--- src/rtl/pong_pkg.sv ---
// Shared types and constants for the pong renderer and its physics core.
// coord_t is the raster coordinate type shared with the vga_gen timing generator.
package pong_pkg;

    typedef logic [9:0] coord_t;

    typedef enum logic [1:0] {
        IDLE = 2'd0,
        PLAY = 2'd1,
        MISS = 2'd2
    } pong_state_t;

    localparam coord_t H_VIS     = 10'd480;
    localparam coord_t V_VIS     = 10'd480;
    localparam coord_t WALL      = 10'd4;
    localparam coord_t PAD_X     = 10'd16;
    localparam coord_t PAD_W     = 10'd8;
    localparam coord_t PAD_H     = 10'd64;
    localparam coord_t BALL_SZ   = 10'd8;
    localparam coord_t BALL_STEP = 10'd2;
    localparam coord_t PAD_STEP  = 10'd4;
    localparam int     MISS_FRAMES = 30;

    localparam coord_t PAD_MAX  = V_VIS - WALL - PAD_H;
    localparam coord_t PAD_RST  = (V_VIS - PAD_H) / 2;
    localparam coord_t PARK_X   = PAD_X + PAD_W;
    localparam coord_t PARK_OFS = PAD_H / 2 - BALL_SZ / 2;
    localparam logic [4:0] MISS_LOAD = 5'(MISS_FRAMES - 1);

    // {r,g,b}
    localparam logic [2:0] RGB_BLANK = 3'b000;
    localparam logic [2:0] RGB_BALL  = 3'b110;
    localparam logic [2:0] RGB_PAD   = 3'b111;
    localparam logic [2:0] RGB_SCORE = 3'b010;
    localparam logic [2:0] RGB_WALL  = 3'b001;
    localparam logic [2:0] RGB_MISS  = 3'b100;

    // v in [lo, lo+len), evaluated 11 bits wide so lo+len cannot wrap
    function automatic logic in_span(coord_t v, coord_t lo, coord_t len);
        return (v >= lo) && (11'(v) < 11'(lo) + 11'(len));
    endfunction

endpackage

--- src/rtl/pong_if.sv ---
// Raster/button inputs from the timing generator and board, VGA pin outputs.
interface pong_if;
    import pong_pkg::*;

    coord_t x_in;
    coord_t y_in;
    logic   h_sync_in;
    logic   v_sync_in;
    logic   btn_up;
    logic   btn_dn;
    logic   serve;
    logic   h_sync;
    logic   v_sync;
    logic   r;
    logic   g;
    logic   b;
    logic   playing;

    modport master (
        output x_in, y_in, h_sync_in, v_sync_in, btn_up, btn_dn, serve,
        input  h_sync, v_sync, r, g, b, playing
    );

    modport slave (
        input  x_in, y_in, h_sync_in, v_sync_in, btn_up, btn_dn, serve,
        output h_sync, v_sync, r, g, b, playing
    );

endinterface

--- src/rtl/pong_physics.sv ---
// Once-per-frame game update: paddle, ball, IDLE/PLAY/MISS FSM.
// PONG_SCORE_EN adds a saturating 4-bit miss counter (o_misses stays 0 otherwise).
module pong_physics
    import pong_pkg::*;
(
    input  logic        clk,
    input  logic        rst_n,
    input  logic        i_tick,
    input  logic        i_btn_up,
    input  logic        i_btn_dn,
    input  logic        i_serve,
    output coord_t      o_ball_x,
    output coord_t      o_ball_y,
    output coord_t      o_pad_y,
    output pong_state_t o_state,
    output logic        o_playing,
    output logic [3:0]  o_misses
);

    pong_state_t r_state, w_state_nxt;
    coord_t      r_ball_x, r_ball_y, r_pad_y, w_pad_nxt;
    logic        r_dx_neg, r_dy_neg, w_dx_neg_nxt, w_dy_neg_nxt;
    logic        r_serve_pend, r_playing;
    logic [4:0]  r_miss_cnt;
    logic        w_miss, w_pad_hit, w_park, w_step, w_miss_entry;

    // Bounce/miss decisions use the pre-step position so the step never underflows
    always_comb begin
        w_dy_neg_nxt = r_dy_neg;
        if (r_dy_neg && r_ball_y <= WALL + BALL_STEP)
            w_dy_neg_nxt = 1'b0;
        else if (!r_dy_neg && r_ball_y + BALL_SZ >= V_VIS - WALL - BALL_STEP)
            w_dy_neg_nxt = 1'b1;

        w_pad_hit    = (r_ball_y + BALL_SZ > r_pad_y) && (r_ball_y < r_pad_y + PAD_H);
        w_dx_neg_nxt = r_dx_neg;
        w_miss       = 1'b0;
        if (!r_dx_neg && r_ball_x + BALL_SZ >= H_VIS - WALL - BALL_STEP)
            w_dx_neg_nxt = 1'b1;
        else if (r_dx_neg && r_ball_x <= PAD_X + PAD_W) begin
            if (w_pad_hit)
                w_dx_neg_nxt = 1'b0;
            else if (r_ball_x <= BALL_STEP)
                w_miss = 1'b1;
        end
    end

    always_comb begin
        w_pad_nxt = r_pad_y;
        if (i_btn_up && !i_btn_dn)
            w_pad_nxt = (r_pad_y < WALL + PAD_STEP) ? WALL : r_pad_y - PAD_STEP;
        else if (i_btn_dn && !i_btn_up)
            w_pad_nxt = (r_pad_y + PAD_STEP > PAD_MAX) ? PAD_MAX : r_pad_y + PAD_STEP;
    end

    always_ff @(posedge clk or negedge rst_n) begin
        if (!rst_n)      r_state <= IDLE;
        else if (i_tick) r_state <= w_state_nxt;
    end

    always_comb begin
        w_state_nxt = r_state;
        case (r_state)
            IDLE:    if (r_serve_pend)      w_state_nxt = PLAY;
            PLAY:    if (w_miss)            w_state_nxt = MISS;
            MISS:    if (r_miss_cnt == '0)  w_state_nxt = IDLE;
            default:                        w_state_nxt = IDLE;
        endcase
    end

    always_comb begin
        w_park       = (r_state == IDLE);
        w_step       = (r_state == PLAY) && !w_miss;
        w_miss_entry = (r_state == PLAY) && w_miss;
    end

    always_ff @(posedge clk or negedge rst_n) begin
        if (!rst_n) begin
            r_pad_y      <= PAD_RST;
            r_ball_x     <= PARK_X;
            r_ball_y     <= PAD_RST + PARK_OFS;
            r_dx_neg     <= 1'b0;
            r_dy_neg     <= 1'b0;
            r_serve_pend <= 1'b0;
            r_miss_cnt   <= '0;
            r_playing    <= 1'b0;
        end else begin
            // any state change (IDLE->PLAY, PLAY->MISS) consumes the pending serve
            if (i_tick && w_state_nxt != r_state)
                r_serve_pend <= 1'b0;
            else if (i_serve && r_state == IDLE)
                r_serve_pend <= 1'b1;

            if (i_tick) begin
                r_pad_y   <= w_pad_nxt;
                r_playing <= (w_state_nxt == PLAY);
                if (w_park) begin
                    r_ball_x <= PARK_X;
                    r_ball_y <= r_pad_y + PARK_OFS;
                    r_dx_neg <= 1'b0;
                    r_dy_neg <= 1'b0;
                end else if (w_step) begin
                    r_dx_neg <= w_dx_neg_nxt;
                    r_dy_neg <= w_dy_neg_nxt;
                    r_ball_x <= w_dx_neg_nxt ? r_ball_x - BALL_STEP : r_ball_x + BALL_STEP;
                    r_ball_y <= w_dy_neg_nxt ? r_ball_y - BALL_STEP : r_ball_y + BALL_STEP;
                end
                if (w_miss_entry)
                    r_miss_cnt <= MISS_LOAD;
                else if (r_state == MISS && r_miss_cnt != '0)
                    r_miss_cnt <= r_miss_cnt - 5'd1;
            end
        end
    end

`ifdef PONG_SCORE_EN
    logic [3:0] r_misses;
    always_ff @(posedge clk or negedge rst_n) begin
        if (!rst_n)
            r_misses <= '0;
        else if (i_tick && w_miss_entry && r_misses != 4'hF)
            r_misses <= r_misses + 4'd1;
    end
    assign o_misses = r_misses;
`else
    assign o_misses = 4'd0;
`endif

    assign o_ball_x  = r_ball_x;
    assign o_ball_y  = r_ball_y;
    assign o_pad_y   = r_pad_y;
    assign o_state   = r_state;
    assign o_playing = r_playing;

endmodule

--- src/rtl/pong_render.sv ---
// Pong pixel stage: frame tick detect, object compare, colour priority, output regs.
// With PONG_SCORE_EN the miss count is drawn as a green bar in the top wall.
module pong_render
    import pong_pkg::*;
(
    input  logic clk,
    input  logic rst_n,
    pong_if.slave vif
);

    coord_t      w_ball_x, w_ball_y, w_pad_y;
    pong_state_t w_state;
    logic        w_playing, w_tick;
    logic [3:0]  w_misses;
    logic        w_vis, w_ball, w_pad, w_wall, w_score;
    logic [2:0]  w_rgb, r_rgb;
    logic        r_h_sync, r_v_sync;

    assign w_tick = (vif.x_in == '0) && (vif.y_in == V_VIS);

    pong_physics u_physics (
        .clk       (clk),
        .rst_n     (rst_n),
        .i_tick    (w_tick),
        .i_btn_up  (vif.btn_up),
        .i_btn_dn  (vif.btn_dn),
        .i_serve   (vif.serve),
        .o_ball_x  (w_ball_x),
        .o_ball_y  (w_ball_y),
        .o_pad_y   (w_pad_y),
        .o_state   (w_state),
        .o_playing (w_playing),
        .o_misses  (w_misses)
    );

    always_comb begin
        w_vis   = (vif.x_in < H_VIS) && (vif.y_in < V_VIS);
        w_ball  = in_span(vif.x_in, w_ball_x, BALL_SZ) && in_span(vif.y_in, w_ball_y, BALL_SZ);
        w_pad   = in_span(vif.x_in, PAD_X, PAD_W) && in_span(vif.y_in, w_pad_y, PAD_H);
        w_wall  = (vif.y_in < WALL) || (vif.y_in >= V_VIS - WALL) || (vif.x_in >= H_VIS - WALL);
        // 16 px per miss; w_misses is tied to 0 when scoring is compiled out
        w_score = (vif.y_in < WALL) && (vif.x_in < {2'b00, w_misses, 4'b0000});

        if (!w_vis)       w_rgb = RGB_BLANK;
        else if (w_ball)  w_rgb = RGB_BALL;
        else if (w_pad)   w_rgb = RGB_PAD;
        else if (w_score) w_rgb = RGB_SCORE;
        else if (w_wall)  w_rgb = RGB_WALL;
        else              w_rgb = (w_state == MISS) ? RGB_MISS : RGB_BLANK;
    end

    always_ff @(posedge clk or negedge rst_n) begin
        if (!rst_n) begin
            r_rgb    <= RGB_BLANK;
            r_h_sync <= 1'b1;
            r_v_sync <= 1'b1;
        end else begin
            r_rgb    <= w_rgb;
            r_h_sync <= vif.h_sync_in;
            r_v_sync <= vif.v_sync_in;
        end
    end

    assign vif.r       = r_rgb[2];
    assign vif.g       = r_rgb[1];
    assign vif.b       = r_rgb[0];
    assign vif.h_sync  = r_h_sync;
    assign vif.v_sync  = r_v_sync;
    assign vif.playing = w_playing;

endmodule

--- src/flat_wrapper.sv ---
// flat-port wrapper written by rule: the top's interface ports become plain ports
module pong_render_flat import pong_pkg::*;
  (clk, rst_n, vif_x_in, vif_y_in, vif_h_sync_in, vif_v_sync_in, vif_btn_up, vif_btn_dn, vif_serve, vif_h_sync, vif_v_sync, vif_r, vif_g, vif_b, vif_playing);
  pong_if vif_i ();
  input  logic clk;
  input  logic rst_n;
  input wire logic [$bits(vif_i.x_in)-1:0] vif_x_in;
  input wire logic [$bits(vif_i.y_in)-1:0] vif_y_in;
  input wire logic [$bits(vif_i.h_sync_in)-1:0] vif_h_sync_in;
  input wire logic [$bits(vif_i.v_sync_in)-1:0] vif_v_sync_in;
  input wire logic [$bits(vif_i.btn_up)-1:0] vif_btn_up;
  input wire logic [$bits(vif_i.btn_dn)-1:0] vif_btn_dn;
  input wire logic [$bits(vif_i.serve)-1:0] vif_serve;
  output wire logic [$bits(vif_i.h_sync)-1:0] vif_h_sync;
  output wire logic [$bits(vif_i.v_sync)-1:0] vif_v_sync;
  output wire logic [$bits(vif_i.r)-1:0] vif_r;
  output wire logic [$bits(vif_i.g)-1:0] vif_g;
  output wire logic [$bits(vif_i.b)-1:0] vif_b;
  output wire logic [$bits(vif_i.playing)-1:0] vif_playing;
  assign vif_i.x_in = vif_x_in;
  assign vif_i.y_in = vif_y_in;
  assign vif_i.h_sync_in = vif_h_sync_in;
  assign vif_i.v_sync_in = vif_v_sync_in;
  assign vif_i.btn_up = vif_btn_up;
  assign vif_i.btn_dn = vif_btn_dn;
  assign vif_i.serve = vif_serve;
  assign vif_h_sync = vif_i.h_sync;
  assign vif_v_sync = vif_i.v_sync;
  assign vif_r = vif_i.r;
  assign vif_g = vif_i.g;
  assign vif_b = vif_i.b;
  assign vif_playing = vif_i.playing;
  pong_render u_core (.clk(clk), .rst_n(rst_n), .vif(vif_i));
endmodule
--- config.mk ---
export PLATFORM = asap7
export DESIGN_NAME = pong_render_flat
export DESIGN_NICKNAME = d
export VERILOG_FILES = /design/src/rtl/pong_pkg.sv /design/src/rtl/pong_if.sv /design/src/rtl/pong_physics.sv /design/src/rtl/pong_render.sv /design/src/flat_wrapper.sv
export SDC_FILE = /design/constraint.sdc
export NUM_CORES = 1
export LEC_CHECK = 0
export ABC_AREA = 1
export BUFFER_PORTS_ARGS = -buffer_cell BUFx2_ASAP7_75t_R
export CAP_MARGIN = 20
export CORE_MARGIN = 3
export CORE_UTILIZATION = 45
export CORNER = BC
export DETAILED_ROUTE_END_ITERATION = 16
export PLACE_DENSITY_LB_ADDON = 0.25
export SLEW_MARGIN = 20
export SYNTH_ARGS = -nofsm -noshare
export SYNTH_HDL_FRONTEND = slang
export SYNTH_SLANG_ARGS = --single-unit
--- constraint.sdc ---
# times in ps, capacitances in fF
create_clock -name clk -period 290 [get_ports clk]
set_input_delay 58 -clock clk [delete_from_list [all_inputs] [get_ports clk]]
set_output_delay 58 -clock clk [all_outputs]
set_load 1 [all_outputs]
# [Yosys cells after proc, flatten, opt, wreduce, memory -nomap -nowiden]
# Index checks and enable logic that the tools add are counted.
[word_totals] register_bits=46 in_bits=27 elab_cells=130
[classes] add_sub_neg=14 magnitude_cmp=23 n_eq_ne=5 mux=37 n_reduce_logical=39
[op_table] cell="$mux W10" n=10
[op_table] cell="$ge A10 B9 Y1 const B" n=4
[op_table] cell="$lt A10 B11 Y1" n=3
[op_table] cell="$ge A10 B10 Y1" n=3
[op_table] cell="$add A10 B4 Y11 const B" n=2
[op_table] cell="$logic_and A1 B1 Y1" n=21
[op_table] cell="$add A10 B2 Y10 const B" n=2
[op_table] cell="$add A10 B4 Y10 const B" n=2
[op_table] cell="$lt A10 B9 Y1 const B" n=2
[op_table] cell="$sub A10 B2 Y10 const B" n=2
[op_table] cell="$mux W3" n=6
[op_table] cell="$mux W1" n=15
[op_table] cell="$add A10 B7 Y11 const B" n=1
[op_table] cell="$add A10 B3 Y10 const B" n=1
[op_table] cell="$add A10 B5 Y10 const B" n=1
[op_table] cell="$add A10 B7 Y10 const B" n=1
[op_table] cell="$eq A10 B9 Y1 const B" n=1
[op_table] cell="$ge A10 B5 Y1 const B" n=1
[op_table] cell="$gt A10 B10 Y1" n=1
[op_table] cell="$gt A10 B9 Y1 const B" n=1
[op_table] cell="$le A10 B2 Y1 const B" n=1
[op_table] cell="$le A10 B3 Y1 const B" n=1
[op_table] cell="$le A10 B5 Y1 const B" n=1
[op_table] cell="$logic_not A10 Y1" n=1
[op_table] cell="20 further kinds" n=34

# [Logic depth before layout (Yosys ltp)]
# Gate-level depths: netlist of run 1.
[logic_depth] ltp_word=11 mapped_depth=18 depth_no_buf=16

# [Modules after synthesis]
# From an unflattened synthesis of run 1, not the netlist that was laid out.
[unflattened] hier_cells=798 area_unflattened_um2=90.236
[by_module_without_submodules] module="pong_physics" instances=1 cells_per_inst=499 area_each_um2=59.253 seq_area_each_um2=13.647
[by_module_without_submodules] module="pong_render" instances=1 cells_per_inst=299 area_each_um2=30.982 seq_area_each_um2=1.895

# [Least setup slack after synthesis of run 1]
# OpenSTA, ideal clock, no wires.
[synth_timing] path_type="register to register" startpoint="register u_core.u_physics.r_ball_y[6] (netlist: u_core.u_physics.o_ball_y[6])" endpoint="register u_core.u_physics.r_ball_y[7] (netlist: u_core.u_physics.o_ball_y[7])" setup_ps=15.2 arrival_ps=323.0 path_slack_ps=-48.2 path_stages_with_launch=17 path_buffers=1 synth_period_minus_slack_ps=338.2 cell_sequence="DFFASRHQNx1 NOR2x1 NAND3x2 XOR2x2 INVx3 NOR2x2 OAI21x1 BUFx6f INVx2 FAx1 INVx1 NAND3x1 OAI21x1 AOI21x1 OR2x2 NAND2x1 AOI21x1"
[synth_between] elab_chain_cells=10 elab_cells_between_ends=22 classes_between="3 x add/sub; 4 x order compare; 8 x mux; 7 x reduce/logical"
[synth_rtl] item="start: declaration" line="pong_physics.sv:21" source="coord_t r_ball_x, r_ball_y, r_pad_y, w_pad_nxt;"
[synth_rtl] item="start signal: assignment" line="pong_physics.sv:81" source="r_ball_y <= PAD_RST + PARK_OFS;"
[synth_rtl] item="start signal: assignment" line="pong_physics.sv:99" source="r_ball_y <= r_pad_y + PARK_OFS;"
[synth_rtl] item="start signal: assignment" line="pong_physics.sv:106" source="r_ball_y <= w_dy_neg_nxt ? r_ball_y - BALL_STEP : r_ball_y + BALL_STEP;"
[synth_rtl] item="$add A10 B4 Y10" line="pong_physics.sv:32, pong_physics.sv:35"
[synth_rtl] item="$gt A10 B10 Y1" line="pong_physics.sv:35" source="w_pad_hit = (r_ball_y + BALL_SZ > r_pad_y) && (r_ball_y < r_pad_y + PAD_H);"
[synth_rtl] item="$logic_and A1 B1 Y1" line="pong_physics.sv:35"
[synth_rtl] item="$mux W1" line="pong_physics.sv:41" source="if (w_pad_hit)"
[synth_rtl] item="$mux W1" line="pong_physics.sv:40" source="else if (r_dx_neg && r_ball_x <= PAD_X + PAD_W) begin"
[synth_rtl] item="$mux W1" line="pong_physics.sv:38" source="if (!r_dx_neg && r_ball_x + BALL_SZ >= H_VIS - WALL - BALL_STEP)"
[synth_rtl] item="$logic_not A1 Y1" line="pong_physics.sv:73" source="w_step = (r_state == PLAY) && !w_miss;"
[synth_rtl] item="$logic_and A1 B1 Y1" line="pong_physics.sv:73"
[synth_rtl] item="$reduce_bool A2 Y1 (no source line)"
[synth_rtl] item="$reduce_and A2 Y1 (no source line)"
# Parallel ways exist; a longest one is shown, timed or not. The select of a mux whose other input is x is not followed.
# A chain may end at the register's enable or synchronous reset.

# [Worst setup path in the final report of run 1]
[layout_timing] startpoint="register u_core.u_physics.r_ball_y[3] (netlist: u_core.u_physics.o_ball_y[3])" endpoint="register u_core.u_physics.r_ball_y[7] (netlist: u_core.u_physics.o_ball_y[7])"
# The elaborated chain is that of the path after synthesis.

==> results.yml, run 1 <==
run_status:
  status: "finished, violations left"
  violations: "setup timing"
route:
  wl_um: 2106
  detail-route-antenna-nets: 0
  m2Wirelength_um: 775
  drt-wirelength-per-cell_um: 2.093
  m4_length_um: 245
  dr.pass1.iters: 4
  dr_wl_m3_um: 1034
  viasPerCell: 7.081
  vias: 7123
  first_iter_violations: 127
  drc: 0
hold_path:
  min_from: "vif_h_sync_in"
  holdPathEnd: "u_core.vif.h_sync"
  hp-class: "in2reg"
  min_path_cells: 1
pwr:
  p_clk_share_pct: 38.0
  intPower_mw: 0.2215
  switching_power_mw: 0.1337
  swShare_pct: 37.64
  seq_power_share_pct: 40.5
  power.share.combinational_pct: 21.5
  ir_worst_vdd_mv: 2.186
  powerDensity_nw_per_um2: 3520
  leakagePower_nw: 74.77
worst_setup_path:
  path_buf_inv: 4
  slowest_delay_ps: 55
  arrival_ps: 330
  worst_path_max_delay_cell: "DFFASRHQNx1"
  r2r-start: "u_core.u_physics.o_ball_y[3]"
  cp-start-kind: "flop"
  worstSetupEndpointType: "flop"
  regToRegSetupSlack_ps: -7
  regToRegEndpoint: "u_core.u_physics.o_ball_y[7]"
  path_class: "reg2reg"
  path_delay_family: "simple AND/OR/NAND/NOR gates"
  crit_chain: "NOR2x2, BUFx3, NAND3x2, XOR2x2, INVx3, NOR2x2, OAI21x1, INVx4, FAx1, INVx1, NAND3x1, OAI21x1, AOI21x1, OR2x2, NAND2x1, AOI21x1"
  crit_required_ps: 322
  critPathMaxFanout: 3
  r2r_cells: 16
yosys:
  synth_top_cell_by_area: "DFFASRHQNx1"
  ys_seq_area_share_pct: 18.34
  yosys-top-cells-area: "DFFASRHQNx1, NOR2x1, OAI21x1, XOR2x2, NAND2x1"
  postSynth.asyncResetShare_pct: 100.0
  ys_seq_elements: 41
  yosys_warnings: 1
  synth_area_um2: 84.74
  synth.distinct_cells: 42
  synth_top_flop_cell: "DFFASRHQNx1"
  synth_cells: 748
  synth.top_cell.area_share_pct: 18.34
  syn_area_per_cell_um2: 0.1133
timing:
  slew_headroom_pct: 55.13
  fin_crit_sh_pct: 102.6
  timing.final.ws_setup_ps: -7.411
  slew_viol_final: 0
  hold_violations: 0
  rsz0062_at_grt: "true"
  setup_viol: 17
  max_freq_mhz: 3362
  clock_skew_ps: 3.029
  worstMarginPinSlew_ps: 143.6
  fin_tns_setup_ps: -54.08
  period_needed_ps: 297.4
  whs_ps: 8.912
layout:
  drive_gt1_share_pct: 35.13
  finalNetCount: 935
  final_common_cell: "INVx1"
  fillers: 984
  areaGrowthSynthToFinish_pct: 19.13
  diodes: 0
  mostFrequentLayoutCells: "INVx1, BUFx3, NOR2x1, NAND2x1, OAI21x1"
cts:
  clock_latency_ps: 46
  tritoncts: "done"
  cts.hold.buffers_added: 0
  h-tree-depth: 2
  cts_max_path_buffers: 2
  clkSlewWorstSetupHoldPaths_ps: 22
  cts_buffers: 5
  cts-root-buf: "BUFx4"
  clock-sinks: 41
floorplanning:
  rows: 49
  die_y_um: 19.72
  ioPinCount: 33
  die_w_um: 19.72
  core_area_um2: 180.7
  die_area_um2: 389.0
  initial_utilization_pct: 46.88
global_route:
  grt_pass1_wl_um: 3307
  gr-total-overflow: 0
  grt_max_degree: 33
  grt_pass1_vias: 6623
  track_usage_pct: 6.486
placed_design:
  gp_congestion: 0.5935
  port-buffer-count: 32
  dp_hpwl_um: 1743
job:
  drv_cap: 0
## final cells by class
class,instances,area (µm²),area share [%]
inverters,109,4.899,4.853
repair buffers,141,12.45,12.33
clock inverters,3,0.2624,0.2600
well taps,98,2.858,2.831
flip-flops and latches,41,15.54,15.40
tie cells,41,1.793,1.776
multi-input cells,568,62.64,62.05
clock buffers,5,0.5103,0.5055
## cells in the mapped netlist, types with 12 or more instances
cell,number
OAI21x1,56
BUFx2,22
NOR2x1,89
AND3x1,26
DFFASRHQNx1,41
XOR2x2,40
NAND2x1,73
AND2x2,50
OA21x2,22
AOI21x1,52
AO21x1,44
AOI22x1,12
INVx1,105
## per-stage QoR
step	cells	util, %	power, mW	setup WS [ps]	instance area, µm²
after global placement	980	54.03	0.2236	-3.952	97.66
after global routing	1006	55.85	0.3670	-16.92	101.0
final	1006	55.85	0.3553	-7.411	101.0
after floorplan	788	-	0.2014	-40.37	86.71
after detailed placement	980	54.03	0.2244	-13.02	97.66
after CTS	998	55.13	0.3562	-6.075	99.65
## sequential cells by signal (all words and copies together) (netlist names)
register	count
u_core.u_physics.r_serve_pend	1
u_core.vif.v_sync	1
u_core.u_physics.o_ball_y	9
u_core.u_physics.o_playing	1
u_core.vif.h_sync	1
u_core.u_physics.o_ball_x	9
u_core.u_physics.o_state	1
u_core.u_physics.o_pad_y	8
u_core.u_physics.r_dx_neg	1
u_core.u_physics.r_miss_cnt	5
u_core.u_physics.r_dy_neg	1
u_core.r_rgb	3
## power groups by stage
stage | combinational, mW | clock [mW] | sequential, mW
after CTS | 0.0760 | 0.136 | 0.144
final | 0.0765 | 0.135 | 0.144
after global placement | 0.0750 | 0 | 0.149
after detailed placement | 0.0757 | 0 | 0.149
after floorplan | 0.0528 | 0 | 0.149
after global routing | 0.0805 | 0.143 | 0.144
## what timing repair did
action                     CTS  global route
setup endpoints to repair   16            26
pin swaps                    6            16
resized for setup            5            12
setup buffers                9             8
cloned                       1             0
## how the worst max path moves through the flow
stage	start	end	slack, ps	cells after the start
2_1_floorplan	u_core.u_physics.o_ball_y[6]	u_core.u_physics.o_ball_y[7]	-40	16
3_3_place_gp	u_core.u_physics.o_ball_y[3]	u_core.u_physics.o_ball_y[8]	-4	15
3_5_place_dp	u_core.u_physics.o_ball_y[3]	u_core.u_physics.o_ball_y[6]	-13	15
4_1_cts	u_core.u_physics.o_ball_y[3]	u_core.u_physics.o_ball_y[7]	-6	16
5_1_grt	u_core.u_physics.o_ball_y[3]	u_core.u_physics.o_ball_y[7]	-17	16
6_report	u_core.u_physics.o_ball_y[3]	u_core.u_physics.o_ball_y[7]	-7	16
## routing by layer
| layer | global-route usage [%] | vias up | share of wire [%] |
|---|---|---|---|
| M6 | 0 | 0 | 0 |
| M5 | 1.330 | 4 | 2.4 |
| M3 | 13.27 | 420 | 49 |
| M4 | 2.019 | 43 | 12 |
| M7 | 0 | - | 0 |
| M1 | - | 2747 | - |
| M2 | 14.63 | 3909 | 37 |
## cells by family after synthesis
kind of cell	synth area share (%)
and+or+nand+nor	33.74
xor gates and xnor gates	8.723
adders and majority gates	1.789
DFF	18.34
AOI/OAI and AO/OA	28.60
other	0.05162
buffers and inverters	8.758
No activity file was read; power rests on OpenSTA's default activity.
==> run 2, diff against run 1 <==
Settings changed: CORE_UTILIZATION 45 to 57, SETUP_SLACK_MARGIN set to 2.0.
==> run 2 against run 1 <==
Against the previous run: the flow still finishes with violations (setup timing); clock-buffer cell count rose by 1; sequential share of layout area increased by 0.11 points; utilization up 14 points; clock skew grew 0.97 ps; first-iteration DRC count is 50% higher; sequential power about the same; total power is 6.8% higher; critical path depth did not move; flip-flop and latch count did not move; clock power rose by 18%; non-clock buffer count down 9; combinational power barely moved.
==> results.yml, run 2 (synthesized netlist as in run 1, its figures left out) <==
layout:
  fillers: 799
  areaGrowthSynthToFinish_pct: 18.31
  drive_gt1_share_pct: 34.33
  diodes: 0
  mostFrequentLayoutCells: "INVx1, BUFx3, NOR2x1, NAND2x1, OAI21x1"
  finalNetCount: 927
  fin_util_pct: 69.45
  instances_no_fill: 988
  final_common_cell: "INVx1"
job:
  drv_cap: 0
hold_path:
  holdPathEnd: "u_core.vif.v_sync"
  min_path_cells: 1
  min_from: "vif_v_sync_in"
  hp-class: "in2reg"
route:
  viasPerCell: 7.284
  dr.pass1.iters: 7
  m4_length_um: 230
  drt-wirelength-per-cell_um: 2.134
  wl_um: 2108
  detail-route-antenna-nets: 0
  m2Wirelength_um: 743
  dr_wl_m3_um: 1069
  vias: 7197
  drc: 0
  first_iter_violations: 190
worst_setup_path:
  slowest_delay_ps: 53
  path_buf_inv: 5
  r2r-start: "u_core.u_physics.o_ball_y[3]"
  regToRegEndpoint: "u_core.u_physics.o_ball_y[3]"
  regToRegSetupSlack_ps: -15
  cp-start-kind: "flop"
  arrival_ps: 338
  crit_required_ps: 324
  worstSetupEndpointType: "flop"
  path_delay_family: "simple AND/OR/NAND/NOR gates"
  crit_chain: "NOR2x2, BUFx6f, NAND3x2, XOR2x2, INVx3, NOR2x2, OAI21x1, INVx4, FAx1, INVx1, NAND3x1, BUFx3, NAND2x2, AO21x1, NOR2x1, AO21x1"
  critPathMaxFanout: 6
  r2r_cells: 16
  path_class: "reg2reg"
  worst_path_max_delay_cell: "DFFASRHQNx1"
timing:
  timing.final.ws_setup_ps: -14.79
  setup_viol: 23
  slew_viol_final: 0
  rsz0062_at_grt: "true"
  hold_violations: 0
  max_freq_mhz: 3281
  slew_headroom_pct: 48.72
  clock_skew_ps: 3.996
  period_needed_ps: 304.8
  worstMarginPinSlew_ps: 164.1
  fin_crit_sh_pct: 105.1
cts:
  cts.hold.buffers_added: 0
  tritoncts: "done"
  cts-root-buf: "BUFx4"
  cts_buffers: 5
  cts_max_path_buffers: 2
  clock_latency_ps: 46
  clkSlewWorstSetupHoldPaths_ps: 21
  clock-sinks: 41
  h-tree-depth: 2
floorplanning:
  initial_utilization_pct: 58.71
  die_w_um: 18.19
  core_area_um2: 144.3
  die_area_um2: 330.9
  rows: 44
  die_y_um: 18.19
  ioPinCount: 33
pwr:
  p_total_mw: 0.3796
  leakagePower_nw: 73.31
  powerDensity_nw_per_um2: 3787
  ir_worst_vdd_mv: 1.828
global_route:
  grt_max_degree: 42
  track_usage_pct: 7.692
  grt_pass1_vias: 6545
  gr-total-overflow: 0
  grt_pass1_wl_um: 3275
placed_design:
  dp_hpwl_um: 1707
  gp_congestion: 0.6261
  dp_cells: 964
  port-buffer-count: 32
  pre_cts_ws_ps: -14.81
run_status:
  status: "finished, violations left"
  violations: "setup timing"
-- run 2: changes by cell type in the layout (fill, tap and decap cells not counted), sizes merged --
cell     delta
INV         -2
CKINVDC     +1
AO21        +1
BUF         -8
-- run 2: worst max-delay path by stage --
| stage | startpoint | endpoint | slack, ps | cells past startpoint |
|---|---|---|---|---|
| final | u_core.u_physics.o_ball_y[3] | u_core.u_physics.o_ball_y[3] | -15 | 16 |
| after floorplan | u_core.u_physics.o_ball_y[6] | u_core.u_physics.o_ball_y[7] | -40 | 16 |
| after detailed placement | u_core.u_physics.o_ball_y[4] | u_core.u_physics.o_ball_y[3] | -15 | 16 |
| after CTS | u_core.u_physics.o_ball_y[4] | u_core.u_physics.o_ball_y[3] | -12 | 16 |
| after global routing | u_core.u_physics.o_ball_y[4] | u_core.u_physics.o_ball_y[5] | -24 | 14 |
| after global placement | u_core.u_physics.o_ball_y[4] | u_core.u_physics.o_ball_y[3] | -8 | 16 |
-- run 2: repair_timing --
| action | in CTS | in global routing |
|---|---|---|
| resized for setup | 15 | 4 |
| cloned | 2 | 0 |
| setup endpoints to repair | 25 | 27 |
| pin swaps | 17 | 26 |
| setup buffers | 6 | 8 |
-- run 2: power breakdown --
part / switching (mW) / internal, mW
clock network: 0.0893 / 0.0701
registers: 0.000341 / 0.144
logic: 0.0472 / 0.0290
total: 0.137 / 0.243
-- run 2: stage by stage --
step                      hold slack (ps)  setup TNS [ps]  area, µm²
after floorplan                     32.21          -135.2      86.72
after global placement              43.06          -17.11      96.72
after detailed placement            44.54          -85.47      96.72
after CTS                           8.305          -103.3      99.39
after global routing                7.342          -329.5      100.3
final                               9.083          -146.8      100.3
-- run 2: metal layers --
metal | track usage, % | part of all wire, % | vias up
M1 | - | - | 2731
M2 | 17.42 | 35 | 3913
M3 | 16.23 | 51 | 477
M4 | 1.623 | 11 | 68
M5 | 1.555 | 2.9 | 6
M6 | 0 | 0.047 | 2
M7 | 0 | 0.047 | -
-- run 2: layout make-up --
type,count,area [µm²],share of cell area [%]
multi-input cells,569,62.65,62.49
flip-flops and latches,41,15.54,15.50
repair buffers,132,11.66,11.63
inverters,109,4.899,4.887
well taps,88,2.566,2.560
tie cells,41,1.793,1.789
clock buffers,6,0.7436,0.7417
clock inverters,2,0.3937,0.3927
==> run 3, diff against run 2 <==
Settings changed: CORE_UTILIZATION 57 to 53.
==> run 3 against run 2 <==
Against the previous run: largest cell class unchanged; the flow still finishes with violations (setup timing); fmax down 1.8%; utilization down 2.7 points; wire length up 2.5%; combinational power up 0.7%; clock skew down 0.98 ps; flip-flop and latch count unchanged.
==> results.yml, run 3 (synthesized netlist as in run 1, its figures left out) <==
cts:
  clkSlewWorstSetupHoldPaths_ps: 22
  cts_buffers: 5
  h-tree-depth: 2
  cts-root-buf: "BUFx4"
  clock_latency_ps: 46
  cts_max_path_buffers: 2
  tritoncts: "done"
  clock-sinks: 41
  cts.hold.buffers_added: 0
timing:
  hold_violations: 0
  whs_ps: 8.573
  timing.final.ws_setup_ps: -20.43
  clock_skew_ps: 3.020
  setup_viol: 27
  slew_headroom_pct: 66.38
  rsz0062_at_grt: "true"
  worstMarginPinSlew_ps: 107.6
  slew_viol_final: 0
  max_freq_mhz: 3221
  fin_crit_sh_pct: 107.0
  period_needed_ps: 310.4
layout:
  fin_util_pct: 66.70
  diodes: 0
  drive_gt1_share_pct: 35.41
  mostFrequentLayoutCells: "INVx1, BUFx3, NOR2x1, NAND2x1, OAI21x1"
  areaGrowthSynthToFinish_pct: 20.34
  finalNetCount: 942
  instances_no_fill: 1005
  final_common_cell: "INVx1"
global_route:
  grt_pass1_wl_um: 3364
  grt_max_degree: 27
  track_usage_pct: 7.441
  gr-total-overflow: 0
  grt_pass1_vias: 6682
route:
  first_iter_violations: 130
  drc: 0
  vias: 7274
  dr.pass1.iters: 4
  m2Wirelength_um: 779
  drt-wirelength-per-cell_um: 2.149
  m4_length_um: 268
  viasPerCell: 7.238
  detail-route-antenna-nets: 0
  dr_wl_m3_um: 1075
  wl_um: 2160
pwr:
  ir_worst_vdd_mv: 2.079
  swShare_pct: 38.65
  p_clk_share_pct: 39.4
  leakagePower_nw: 76.89
  intPower_mw: 0.2231
  powerDensity_nw_per_um2: 3568
  power.share.combinational_pct: 21.1
  seq_power_share_pct: 39.5
  switching_power_mw: 0.1406
worst_setup_path:
  arrival_ps: 344
  crit_required_ps: 324
  cp-start-kind: "flop"
  worstSetupEndpointType: "flop"
  critPathMaxFanout: 6
  path_class: "reg2reg"
job:
  drv_cap: 0
run_status:
  status: "finished, violations left"
  violations: "setup timing"
floorplanning:
  ioPinCount: 33
  die_area_um2: 347.6
  rows: 45
  die_y_um: 18.64
  initial_utilization_pct: 55.43
  core_area_um2: 152.9
  die_w_um: 18.64
placed_design:
  port-buffer-count: 32
  gp_congestion: 0.6145
  dp_hpwl_um: 1765
  dp_cells: 971
hold_path:
  hp-class: "in2reg"
==> run 3: final timing paths <==
| path | end | startpoint | cells past startpoint | slack [ps] |
|---|---|---|---|---|
| worst max-delay path | u_core.u_physics.o_ball_y[3] | u_core.u_physics.o_ball_y[4] | 15 | -20 |
| min in group asynchronous | u_core.u_physics.o_state[1] | rst_n | 1 | 24 |
| worst min-delay path | u_core.vif.h_sync | vif_h_sync_in | 1 | 9 |
| worst max register to register | u_core.u_physics.o_ball_y[3] | u_core.u_physics.o_ball_y[4] | 15 | -20 |
| max in group asynchronous | u_core.r_rgb[1] | rst_n | 2 | 197 |
| worst min register to register | u_core.u_physics.r_miss_cnt[3] | u_core.u_physics.r_miss_cnt[3] | 1 | 44 |
==> run 3: power by group through the flow <==
stage | Clock (mW) | Combinational, mW | Sequential, mW
after floorplan | 0 | 0.0528 | 0.149
after global routing | 0.151 | 0.0802 | 0.144
after detailed placement | 0 | 0.0758 | 0.149
after global placement | 0 | 0.0747 | 0.149
final | 0.143 | 0.0768 | 0.144
after CTS | 0.144 | 0.0759 | 0.144
==> run 3: what timing repair did <==
| action | 4_1_cts | 5_1_grt |
|---|---|---|
| cloned | 2 | 0 |
| endpoints found under the setup margin | 23 | 27 |
| setup buffers | 18 | 6 |
| pin swaps | 35 | 21 |
| resized for setup | 21 | 5 |
==> run 3: per-stage QoR <==
stage	TNS [ps]	worst slack, ps	power (mW)	area (µm²)
after global placement	-61.23	-21.15	0.2233	97.39
after global routing	-579.7	-28.91	0.3747	102.0
after floorplan	-135.2	-40.29	0.2014	86.72
after CTS	-269.6	-18.80	0.3639	101.2
final	-370.6	-20.43	0.3639	102.0
after detailed placement	-101.2	-23.41	0.2244	97.39
==> run 3: cell type report <==
type | instances | area (µm²)
Sequential cell | 41 | 15.54
Clock buffer | 5 | 0.5103
Tap cell | 90 | 2.624
Timing Repair Buffer | 148 | 13.47
Inverter | 109 | 4.913
Multi-Input combinational cell | 568 | 62.61
Clock inverter | 3 | 0.5103
Fill cell | 819 | 50.90
Tie cell | 41 | 1.793
==> run 3: per-layer routing <==
layer	up-vias	share of wire [%]	track usage, %
M7	-	0	0
M6	0	0	0
M5	0	1.8	1.119
M4	39	12	2.119
M3	496	50	15.59
M2	3978	36	16.89
M1	2761	-	-
==> run 3: worst max-delay path: stages, from the launching register on <==
cell and delay (ps):
DFFASRHQNx1 53, NOR2x2 25, AND2x2 21, NOR3x1 12, NAND2x1 14, NOR2x2 10
OAI21x1 21, INVx4 9, FAx1 26, INVx1 16, NAND3x1 19, BUFx3 16
NAND2x1 7, AO21x1 18, NOR2x1 10, AO21x1 16
